===== src/rtl/raster_pkg.sv =====
// Shared definitions for the triangle record layout and the dispatcher state machine.
package raster_pkg;

   localparam int WORDS_PER_TRI = 10;

   localparam logic [3:0] W_P1X   = 4'd0;
   localparam logic [3:0] W_P1Y   = 4'd1;
   localparam logic [3:0] W_P1Z   = 4'd2;
   localparam logic [3:0] W_P2X   = 4'd3;
   localparam logic [3:0] W_P2Y   = 4'd4;
   localparam logic [3:0] W_P2Z   = 4'd5;
   localparam logic [3:0] W_P3X   = 4'd6;
   localparam logic [3:0] W_P3Y   = 4'd7;
   localparam logic [3:0] W_P3Z   = 4'd8;
   localparam logic [3:0] W_COLOR = 4'd9;

   typedef enum logic [2:0] {
      IDLE   = 3'd0,
      FETCH  = 3'd1,
      LAUNCH = 3'd2,
      WAIT   = 3'd3,
      FINISH = 3'd4
   } disp_state_t;

endpackage


===== src/rtl/triangle_dispatcher.sv =====
// Walks a triangle list, fetching each 10-word record and handing it to the rasterizer.
// Start follows frame_start by 12 cycles; the next record is fetched only after done.
module triangle_dispatcher
   import raster_pkg::*;
#(
   parameter int ADDR_W = 12,
   parameter int CNT_W  = 9
) (
   input  logic              clk,
   input  logic              areset_n,
   input  logic              frame_start,
   input  logic [ADDR_W-1:0] base_addr,
   input  logic [CNT_W-1:0]  tri_count,
   output logic              mem_re,
   output logic [ADDR_W-1:0] mem_addr,
   input  logic [31:0]       mem_rdata,
   output logic [2:0][31:0]  p1,
   output logic [2:0][31:0]  p2,
   output logic [2:0][31:0]  p3,
   output logic [3:0]        color,
   output logic              start,
   input  logic              done,
   output logic              busy,
   output logic              frame_done
);

   disp_state_t       state_q, state_d;
   logic [ADDR_W-1:0] addr_q, addr_d;
   logic [CNT_W-1:0]  cnt_q, cnt_d;
   logic [CNT_W-1:0]  idx_q, idx_d;
   logic [3:0]        w_q, w_d;
   logic [3:0]        rd_idx_q, rd_idx_d;
   logic              rd_vld_q, rd_vld_d;
   logic [2:0][31:0]  p1_q, p1_d, p2_q, p2_d, p3_q, p3_d;
   logic [3:0]        color_q, color_d;
   logic              fetch_rd;

   assign fetch_rd = (state_q == FETCH) && (w_q <= W_COLOR);

   always_comb begin
      state_d  = state_q;
      addr_d   = addr_q;
      cnt_d    = cnt_q;
      idx_d    = idx_q;
      w_d      = w_q;
      rd_vld_d = fetch_rd;
      rd_idx_d = w_q;
      p1_d     = p1_q;
      p2_d     = p2_q;
      p3_d     = p3_q;
      color_d  = color_q;

      // Read data lags the request by one cycle, so route it by the word index of that request.
      if (rd_vld_q) begin
         case (rd_idx_q)
            W_P1X:   p1_d[0] = mem_rdata;
            W_P1Y:   p1_d[1] = mem_rdata;
            W_P1Z:   p1_d[2] = mem_rdata;
            W_P2X:   p2_d[0] = mem_rdata;
            W_P2Y:   p2_d[1] = mem_rdata;
            W_P2Z:   p2_d[2] = mem_rdata;
            W_P3X:   p3_d[0] = mem_rdata;
            W_P3Y:   p3_d[1] = mem_rdata;
            W_P3Z:   p3_d[2] = mem_rdata;
            W_COLOR: color_d = mem_rdata[3:0];
            default: ;
         endcase
      end

      case (state_q)
         IDLE: begin
            if (frame_start) begin
               if (tri_count == '0) begin
                  state_d = FINISH;
               end else begin
                  state_d = FETCH;
                  addr_d  = base_addr;
                  cnt_d   = tri_count;
                  idx_d   = '0;
                  w_d     = '0;
               end
            end
         end
         FETCH: begin
            if (fetch_rd) begin
               addr_d = addr_q + 1'b1;
               w_d    = w_q + 4'd1;
            end else begin
               state_d = LAUNCH;
            end
         end
         LAUNCH: state_d = WAIT;
         WAIT: begin
            if (done) begin
               if ((idx_q + 1'b1) == cnt_q) begin
                  state_d = FINISH;
               end else begin
                  state_d = FETCH;
                  idx_d   = idx_q + 1'b1;
                  w_d     = '0;
               end
            end
         end
         FINISH:  state_d = IDLE;
         default: state_d = IDLE;
      endcase
   end

   always_ff @(posedge clk) begin
      if (!areset_n) begin
         state_q  <= IDLE;
         addr_q   <= '0;
         cnt_q    <= '0;
         idx_q    <= '0;
         w_q      <= '0;
         rd_idx_q <= '0;
         rd_vld_q <= 1'b0;
         p1_q     <= '0;
         p2_q     <= '0;
         p3_q     <= '0;
         color_q  <= '0;
      end else begin
         state_q  <= state_d;
         addr_q   <= addr_d;
         cnt_q    <= cnt_d;
         idx_q    <= idx_d;
         w_q      <= w_d;
         rd_idx_q <= rd_idx_d;
         rd_vld_q <= rd_vld_d;
         p1_q     <= p1_d;
         p2_q     <= p2_d;
         p3_q     <= p3_d;
         color_q  <= color_d;
      end
   end

   assign mem_re     = fetch_rd;
   assign mem_addr   = addr_q;
   assign p1         = p1_q;
   assign p2         = p2_q;
   assign p3         = p3_q;
   assign color      = color_q;
   assign start      = (state_q == LAUNCH);
   assign busy       = (state_q != IDLE);
   assign frame_done = (state_q == FINISH);

endmodule


===== config.mk =====
export PLATFORM = asap7
export DESIGN_NAME = triangle_dispatcher
export DESIGN_NICKNAME = d
export VERILOG_FILES = /design/src/rtl/raster_pkg.sv /design/src/rtl/triangle_dispatcher.sv
export SDC_FILE = /design/constraint.sdc
export NUM_CORES = 1
export LEC_CHECK = 0
export BUFFER_PORTS_ARGS = -buffer_cell BUFx4_ASAP7_75t_R
export CORE_MARGIN = 1
export CORE_UTILIZATION = 50
export CORNER = TC
export DETAILED_ROUTE_END_ITERATION = 12
export HOLD_SLACK_MARGIN = 8.0
export PLACE_DENSITY = 0.84
export RECOVER_POWER = 25
export SLEW_MARGIN = 20
export SYNTH_ARGS = -nofsm -noshare
export SYNTH_HDL_FRONTEND = slang
export SYNTH_SLANG_ARGS = --single-unit

===== constraint.sdc =====
# times in ps, capacitances in fF
create_clock -name clk -period 658 [get_ports clk]
set_input_delay 65.8 -clock clk [delete_from_list [all_inputs] [get_ports clk]]
set_output_delay 65.8 -clock clk [all_outputs]
set_load 2 [all_outputs]

==> flow_summary.json, run 1 <==
{
  "dp_hpwl_microns": 3290,
  "max_freq_mhz": 2180,
  "synth-simple-area-share": 0.181,
  "holdBufCountCts": 13,
  "setup_tns_ps": 0,
  "m3_length_microns": 2290,
  "final_hold_viol_count": 0,
  "critPathArrivalTime_ps": 393,
  "ys_warn_count": 1,
  "syn_avg_cell_area_sq_um": 0.128,
  "cts.clk_slew.worst_paths_ps": 16,
  "cp.required_ps": 592,
  "final_cells": 2094,
  "min_path_type": "in -> reg",
  "via_per_inst": 7.29,
  "grt_pass1_vias": 13549,
  "syn_area_sq_um": 203,
  "status": "finished, final reports clean",
  "ios": 365,
  "port_buffers": 364,
  "cts.sinks": 334,
  "rows": 74,
  "critPathCaptureType": "output port",
  "synthCells": 1591,
  "grt_first_pass_wirelength_microns": 7250,
  "seq_area_frac_synth": 0.480,
  "final_layout_size_suffix_gt1_frac": 0.430,
  "insertion_delay_ps": 98,
  "grt_max_degree": 135,
  "numCtsBuffers": 40,
  "nets": 1982,
  "synth_comb_area_leader": "compound AO/OA/AOI/OAI gates",
  "dieArea_sq_um": 491,
  "clock_path_buffers": 3,
  "rsz0062_at_grt": "no",
  "cts_setup_buffers": 0,
  "htreeDepth": 2,
  "total_leakage_power_nw": 274,
  "wl_m4_microns": 650,
  "timing.critical_path.mode_cell": "INVx1",
  "num_vias": 15256,
  "drc_errors": 0,
  "powerDensity_mw_per_mm2": 4980,
  "die_y_microns": 22.2,
  "grt_overflow": 0,
  "slowest_stage": "DFFHQNx1",
  "synth_cell_types": 31,
  "grt_usage": 0.114,
  "wl_per_cell_microns": 2.31,
  "critPathMaxStageDelay_ps": 77,
  "drt_iter0_drc": 453,
  "ant_nets": 0,
  "n_fill_cell": 1855,
  "syn_to_final_growth_pct": 22.5,
  "finalClockSkew_ps": 6.23,
  "crit_type": "reg -> out",
  "post-route-util": 0.620,
  "drt-total-wl_microns": 4840,
  "critPathMaxFanout": 21,
  "synth_compound_area_frac": 0.214,
  "die_w_microns": 22.2,
  "worstSetupStartpointType": "register",
  "dp_cells": 1995,
  "max_slew.worst_pin.slew_ps": 244,
  "start_util": 0.506,
  "dr.pass1.iters": 4,
  "period_needed_ps": 459,
  "slew_headroom": 0.237,
  "synth_xor_area_frac": 0.00869,
  "worstPathCellList": "INVx1 > AND3x1 > NAND2x1 > INVx1 > BUFx4",
  "cts_root_buf": "BUFx4",
  "wl_m2_microns": 1690,
  "diodes": 0,
  "place_congestion": 0.568,
  "synth_nets": 1648,
  "ir_worst_vdd_v": 0.00195,
  "maxCapViolations": 0,
  "tritoncts": "done",
  "coreArea_sq_um": 401,
  "setup_viol": 0,
  "slew_violations": 0,
  "post_cts_resized": 0,
  "yosys_register_bits": 334,
  "period_share": 0.698,
  "synth_adder_area_share": 0
}
==> registers in the layout (all words and copies together) (netlist names), 4 cells and up <==
name      count
color         4
mem_addr     12
p1           96
cnt_q         9
idx_q         9
rd_idx_d      4
p2           96
rd_idx_q      4
p3           96
==> kinds of logic (layout without fill, tap and decap cells) <==
kind of cell	Yosys count	count (layout)
buf+inv	453	808
simple gates	412	412
compound gates	381	381
flops	334	334
xor+xnor	11	11
==> layer usage <==
| layer | global-route usage | part of all wire |
|---|---|---|
| M7 | 0 | 0.00021 |
| M2 | 0.261 | 0.35 |
| M6 | 0 | 0 |
| M3 | 0.227 | 0.47 |
| M4 | 0.0417 | 0.13 |
| M5 | 0.0303 | 0.043 |
==> path summary, 6_finish.rpt <==
path                 from          end  slack [ps]  depth (start not counted)
max            state_q[0]       mem_re         199                          5
min          tri_count[2]     cnt_q[2]          17                          3
max reg2reg      idx_q[0]     idx_q[3]         257                          7
min reg2reg   rd_idx_d[3]  rd_idx_q[3]          72                          2
==> Yosys cell counts <==
library cell / n / share of area
OR2x2: 4 / 0.0017
DFFHQNx1: 334 / 0.48
NOR3x1: 1 / 0.00079
OR3x1: 17 / 0.0073
AND2x2: 21 / 0.0090
NAND3x1: 1 / 0.00079
AND3x1: 21 / 0.0090
AOI211x1: 1 / 0.00086
BUFx2: 116 / 0.042
BUFx4f: 1 / 0.00057
AND4x1: 5 / 0.0025
INVx2: 1 / 0.00029
AO22x1: 5 / 0.0032
NOR2x1: 8 / 0.0034
OA211x2: 307 / 0.18
XOR2x2: 6 / 0.0047
INVx1: 332 / 0.071
OR4x1: 12 / 0.0060
AOI21x1: 9 / 0.0052
BUFx6f: 2 / 0.0014
AND5x1: 6 / 0.0034
AO21x1: 33 / 0.014
AO32x1: 4 / 0.0023
AO31x2: 1 / 0.0011
OA21x2: 16 / 0.0080
BUFx12f: 1 / 0.0013
OR5x1: 4 / 0.0023
NAND2x1: 312 / 0.13
AO221x1: 1 / 0.00072
XNOR2x2: 5 / 0.0039
OAI21x1: 4 / 0.0023
==> worst max-delay path, delay by kind of cell (launching register included) <==
kind                   cells  cell delay (ps)
buffers and inverters      3               92
AND/OR/NAND/NOR            2              124
flip-flops                 1               77
==> power breakdown <==
part	switching, W	leakage, nW	internal, W	total (W)
sequential	0.0000124	73.3	0.000624	0.000637
combinational	0.0000657	188	0.0000628	0.000129
clock	0.000207	12.5	0.000266	0.000472
total	0.000285	274	0.000953	0.00124
==> per-stage QoR <==
| step | cell area, sq um | power, W | setup WS (ps) | hold slack (ps) |
|---|---|---|---|---|
| global route | 249 | 0.00127 | 173 | 8.24 |
| finish | 249 | 0.00124 | 199 | 17.0 |
| detailed placement | 237 | 0.000780 | 263 | 73.2 |
| global placement | 237 | 0.000778 | 267 | 72.2 |
| CTS | 247 | 0.00124 | 197 | 8.24 |
| floorplan | 203 | 0.000742 | 312 | 69.6 |
==> layout make-up <==
| type | count | area (sq um) | area share |
|---|---|---|---|
| Clock buffer | 62 | 9.36 | 0.0376 |
| Sequential cell | 334 | 97.4 | 0.392 |
| Multi-Input combinational cell | 804 | 82.0 | 0.330 |
| Tap cell | 148 | 4.32 | 0.0173 |
| Clock inverter | 1 | 0.0729 | 0.000293 |
| Timing Repair Buffer | 412 | 41.0 | 0.165 |
| Inverter | 333 | 14.6 | 0.0586 |
==> layout by cell type, fill, tap and decap left out, drive strengths merged, types with 8 or more instances in the layout <==
master,instances
INV,334
BUF,474
AOI21,9
NOR2,8
AO21,33
DFFHQN,334
NAND2,312
OR3,17
OR4,12
AND3,21
OA211,307
AND2,21
OA21,16
Power figures use the tool's default switching activity.
==> inputs of run 2 (changes only) <==
- ABC_AREA: default -> 1
- PLACE_DENSITY: 0.84 -> 0.83
- clock period: 658 -> 450 ps (I/O delays scaled with it)
==> flow_summary.json, run 2 <==
{
  "status": "finished with violations",
  "violations": "slew limit",
  "ios": 365,
  "async_reset_ff_frac": 0,
  "rows": 76,
  "grt_pass1_vias": 14355,
  "port_buffers": 364,
  "grt_usage": 0.115,
  "drt-total-wl_microns": 4990,
  "finalClockSkew_ps": 6.12,
  "dieArea_sq_um": 511,
  "max_freq_mhz": 2350,
  "htreeDepth": 2,
  "critPathArrivalTime_ps": 381,
  "critPathMaxFanout": 19,
  "crit_type": "reg -> out",
  "yosysMostFrequentCell": "INVx1",
  "max_slew.worst_pin.slew_ps": 334,
  "syn_area_sq_um": 212,
  "ys_warn_count": 1,
  "post_cts_resized": 0,
  "grt_first_pass_wirelength_microns": 7580,
  "final_layout_size_suffix_gt1_frac": 0.409,
  "start_util": 0.503,
  "synthCells": 1689,
  "synth_top_area_frac": 0.459,
  "yosys_register_bits": 334,
  "die_w_microns": 22.6,
  "pre_cts_ws_ps": 46.0,
  "diodes": 0,
  "via_per_inst": 7.09,
  "slew_violations": 89,
  "grt_max_degree": 132,
  "insertion_delay_ps": 100,
  "cts.clk_slew.worst_paths_ps": 15,
  "rsz0062_at_grt": "no",
  "ir_worst_vdd_v": 0.00294,
  "drc_errors": 0,
  "seq_area_frac_synth": 0.459,
  "cts_root_buf": "BUFx4",
  "setup_tns_ps": 0,
  "grt_overflow": 0,
  "place_congestion": 0.574,
  "cts_setup_buffers": 0,
  "slew_headroom": -0.0434,
  "synthFlopType": "DFFHQNx1",
  "drt_iter0_drc": 507,
  "wl_per_cell_microns": 2.25,
  "ant_nets": 0,
  "layout_common_cells": "INVx1 (383), BUFx4 (368), DFFHQNx1 (334)",
  "setup_ws_ps": 23.6,
  "nets": 2104,
  "num_vias": 15748,
  "period_needed_ps": 426,
  "final_common_cell": "INVx1",
  "powerDensity_mw_per_mm2": 6990,
  "synth_cell_types": 28,
  "numCtsBuffers": 40,
  "critPathCaptureType": "output port",
  "synth_top_area_cell": "DFFHQNx1",
  "syn_avg_cell_area_sq_um": 0.126,
  "synth_area_leaders": "DFFHQNx1 (46%), OA211x2 (16%), NAND2x1 (13%)",
  "coreArea_sq_um": 422,
  "period_share": 0.948,
  "n_fill_cell": 2094,
  "min_path_type": "in -> reg",
  "maxCapViolations": 0,
  "syn_to_final_growth_pct": 22.2,
  "dp_hpwl_microns": 3600,
  "dr.pass1.iters": 4,
  "die_y_microns": 22.6,
  "cp.required_ps": 405,
  "whs_ps": 17.0,
  "worstSetupStartpointType": "register",
  "synth_nets": 1746,
  "final_hold_viol_count": 0,
  "setup_viol": 0,
  "tritoncts": "done",
  "cts.sinks": 334,
  "total_leakage_power_nw": 283,
  "netlist_top_cells_count": "INVx1 (382), DFFHQNx1 (334), NAND2x1 (324), OA211x2 (293), BUFx2 (105)",
  "clock_path_buffers": 3
}
==> run 2: area by class of cell <==
cell class / instances / area, sq um / share of cell area
Clock inverter: 3 / 0.248 / 0.000955
Sequential cell: 334 / 97.4 / 0.375
Timing Repair Buffer: 426 / 42.2 / 0.163
Inverter: 386 / 16.9 / 0.0653
Tap cell: 152 / 4.43 / 0.0171
Multi-Input combinational cell: 859 / 89.5 / 0.345
Clock buffer: 60 / 8.73 / 0.0337
==> run 2: worst paths after layout <==
check / slack (ps) / startpoint / endpoint / depth (start not counted)
max reg2reg: 30 / idx_q[0] / idx_q[1] / 12
max: 24 / state_q[0] / mem_re / 8
min reg2reg: 54 / mem_addr[11] / mem_addr[11] / 1
min: 17 / base_addr[8] / mem_addr[8] / 5
==> run 2: metal layers <==
layer / track usage / vias up / wire length [microns]
M1: - / 6065 / -
M2: 0.269 / 8332 / 1900
M3: 0.226 / 1083 / 2300
M4: 0.0414 / 268 / 587
M5: 0.0267 / 0 / 204
M6: 0 / 0 / 0
M7: 0 / - / 0
==> run 2: cell families (layout without fill, tap and decap cells) <==
family,count (synthesis),in the layout,share of synthesized area
buffers and inverters,496,875,0.120
AO/OA/AOI/OAI,397,397,0.215
AND/OR/NAND/NOR,455,455,0.201
XOR/XNOR,7,7,0.00536
flip-flops,334,334,0.459
==> run 2: per-stage QoR <==
| step | utilization | instances | cell area, sq um | total power, W |
|---|---|---|---|---|
| after floorplan | - | 1689 | 212 | 0.00111 |
| after global placement | 0.586 | 2114 | 247 | 0.00117 |
| after detailed placement | 0.586 | 2114 | 247 | 0.00117 |
| after CTS | 0.614 | 2216 | 259 | 0.00182 |
| after global routing | 0.614 | 2220 | 259 | 0.00186 |
| final | 0.614 | 2220 | 259 | 0.00181 |
==> run 2: repair_timing <==
| item | CTS | global route |
|---|---|---|
| endpoints found under the setup margin | 0 | 0 |
| hold buffers | 39 | 4 |
| hold endpoints to repair | 21 | 4 |
==> run 2: power by group <==
part	switching (W)	internal (W)	leakage [nW]
clock network	0.000305	0.000361	11.7
registers	0.0000110	0.000915	73.3
logic	0.000130	0.0000928	198
==> run 2: worst max-delay path: stages, from the launching register on <==
cell      delay [ps]
DFFHQNx1          64
INVx1             15
NAND2x1           22
NOR2x1            35
BUFx3             39
INVx1             13
BUFx3             36
NOR2x1            18
BUFx4             30
==> inputs of run 3 (changes only) <==
- CORE_UTILIZATION: 50 -> 55
- PLACE_DENSITY: 0.83 -> 0.89
==> flow_summary.json, run 3 (same netlist as run 2, synthesis figures left out) <==
{
  "status": "finished with violations",
  "violations": "slew limit",
  "ant_nets": 0,
  "final_layout_size_suffix_gt1_frac": 0.410,
  "ios": 365,
  "grt_usage": 0.125,
  "start_util": 0.557,
  "n_fill_cell": 1718,
  "whs_ps": 14.1,
  "cp.depth": 6,
  "hp-start": "base_addr[7]",
  "total_leakage_power_nw": 284,
  "cp.required_ps": 405,
  "drc_errors": 0,
  "cp_top_family": "buffers and inverters",
  "finalClockSkew_ps": 7.24,
  "critPathCaptureType": "output port",
  "insertion_delay_ps": 97,
  "placed_cell_area_sq_um": 248,
  "grt_util_m4": 0.0377,
  "nets": 2098,
  "syn_to_final_growth_pct": 22.3,
  "grt_overflow": 0,
  "crit_type": "reg -> out",
  "reg2reg_to": "idx_q[1]",
  "cts_root_buf": "BUFx4",
  "final_hold_viol_count": 0,
  "cts.clk_slew.worst_paths_ps": 16,
  "numCtsBuffers": 39,
  "htreeDepth": 2,
  "place_congestion": 0.573,
  "num_vias": 16109,
  "setup_tns_ps": 0,
  "final_cell_area_sq_um": 260,
  "rows": 72,
  "max_slew.worst_pin.slew_ps": 337,
  "grtUsagem2": 0.292,
  "cts.sinks": 334,
  "period_needed_ps": 427,
  "diodes": 0,
  "cts_setup_buffers": 0,
  "reg2regPathDepth": 13,
  "final_common_cell": "INVx1",
  "slew_headroom": -0.0520,
  "ir_worst_vdd_v": 0.00267,
  "grt_max_degree": 95,
  "slowest_stage": "INVx1",
  "critPathMaxStageDelay_ps": 81,
  "hold_path_depth": 5,
  "maxCapViolations": 0,
  "port_buffers": 364,
  "min_path_type": "in -> reg",
  "grt_pass1_vias": 14438,
  "max_freq_mhz": 2340,
  "worstPathCellList": "INVx1 > NAND2x1 > NOR2x1 > INVx1 > NOR2x1 > BUFx4",
  "critPathMaxFanout": 19,
  "post_cts_resized": 0,
  "r2r_setup_slack_ps": 50,
  "dieArea_sq_um": 469,
  "die_w_microns": 21.6,
  "worstSetupStartpointType": "register",
  "via_per_inst": 7.27,
  "grt_first_pass_wirelength_microns": 7540,
  "pre_cts_ws_ps": 66.3,
  "layout_common_cells": "INVx1 (383), BUFx4 (368), DFFHQNx1 (334)",
  "drt_iter0_drc": 409,
  "setup_viol": 0,
  "wl_per_cell_microns": 2.28,
  "holdPathEnd": "mem_addr[7]",
  "r2r_start": "idx_q[0]",
  "setup_ws_ps": 22.5,
  "powerDensity_mw_per_mm2": 7080,
  "coreArea_sq_um": 381,
  "cp-startpoint": "state_q[0]",
  "slew_violations": 56,
  "dp_hpwl_microns": 3640,
  "rsz0062_at_grt": "no",
  "dr.pass1.iters": 4,
  "die_y_microns": 21.6,
  "drt-total-wl_microns": 5060,
  "tritoncts": "done",
  "critPathArrivalTime_ps": 382,
  "period_share": 0.950,
  "critPathBufInv": 3,
  "clock_path_buffers": 3,
  "grt_util_m3": 0.250,
  "busiest_layer": "M2"
}
## run 3: cell count changes in the layout (fill, tap and decap cells not counted), sizes merged
cell  before  now
BUF      486  489
## run 3: worst max path at each step
stage	to	slack, ps
after floorplan	idx_q[0]	107
after global placement	idx_q[1]	77
after detailed placement	idx_q[3]	66
after CTS	mem_re	23
after global routing	mem_re	6
final	mem_re	23
## run 3: what timing repair did
item / in CTS / in global routing
hold buffers: 24 / 12
setup endpoints to repair: 0 / 0
endpoints found under the hold margin: 21 / 12
## run 3: layout make-up
cell class                      count  area, sq um  share of cell area
Inverter                          386         16.9              0.0652
Tap cell                          144         4.20              0.0162
Clock inverter                      3        0.262             0.00101
Multi-Input combinational cell    859         89.5               0.344
Sequential cell                   334         97.4               0.375
Clock buffer                       68         9.43              0.0363
Timing Repair Buffer              421         42.1               0.162
## run 3: where the power goes
part,switching (W),leakage [nW],internal (W)
clock,0.000312,12.4,0.000380
sequential,0.0000110,73.3,0.000914
combinational,0.000130,198,0.0000923
## run 3: worst register-to-register path, stage delays in order (launching register included)
cell      delay [ps]
DFFHQNx1          82
NOR2x2            50
NAND2x2           34
OAI21x1           24
NAND2x2           26
NAND2x2           15
INVx2             10
AOI21x1            9
NAND2x1           17
NOR2x1            20
AOI21x1           16
BUFx3             38
NAND3x1           20
AOI21x1           15
## run 3: stage by stage
step / instances / total power (W) / util
finish: 2215 / 0.00184 / 0.682
global route: 2215 / 0.00188 / 0.682
CTS: 2203 / 0.00184 / 0.680
detailed placement: 2108 / 0.00117 / 0.650
global placement: 2108 / 0.00117 / 0.650
floorplan: 1689 / 0.00111 / -
## run 3: metal layers
metal / wire length [microns] / vias to the layer above / share of wire
M2: 1800 / 8550 / 0.36
M1: - / 6063 / -
M4: 646 / 263 / 0.13
M7: 0 / - / 0
M6: 0 / 0 / 0
M5: 212 / 0 / 0.042
M3: 2400 / 1233 / 0.47
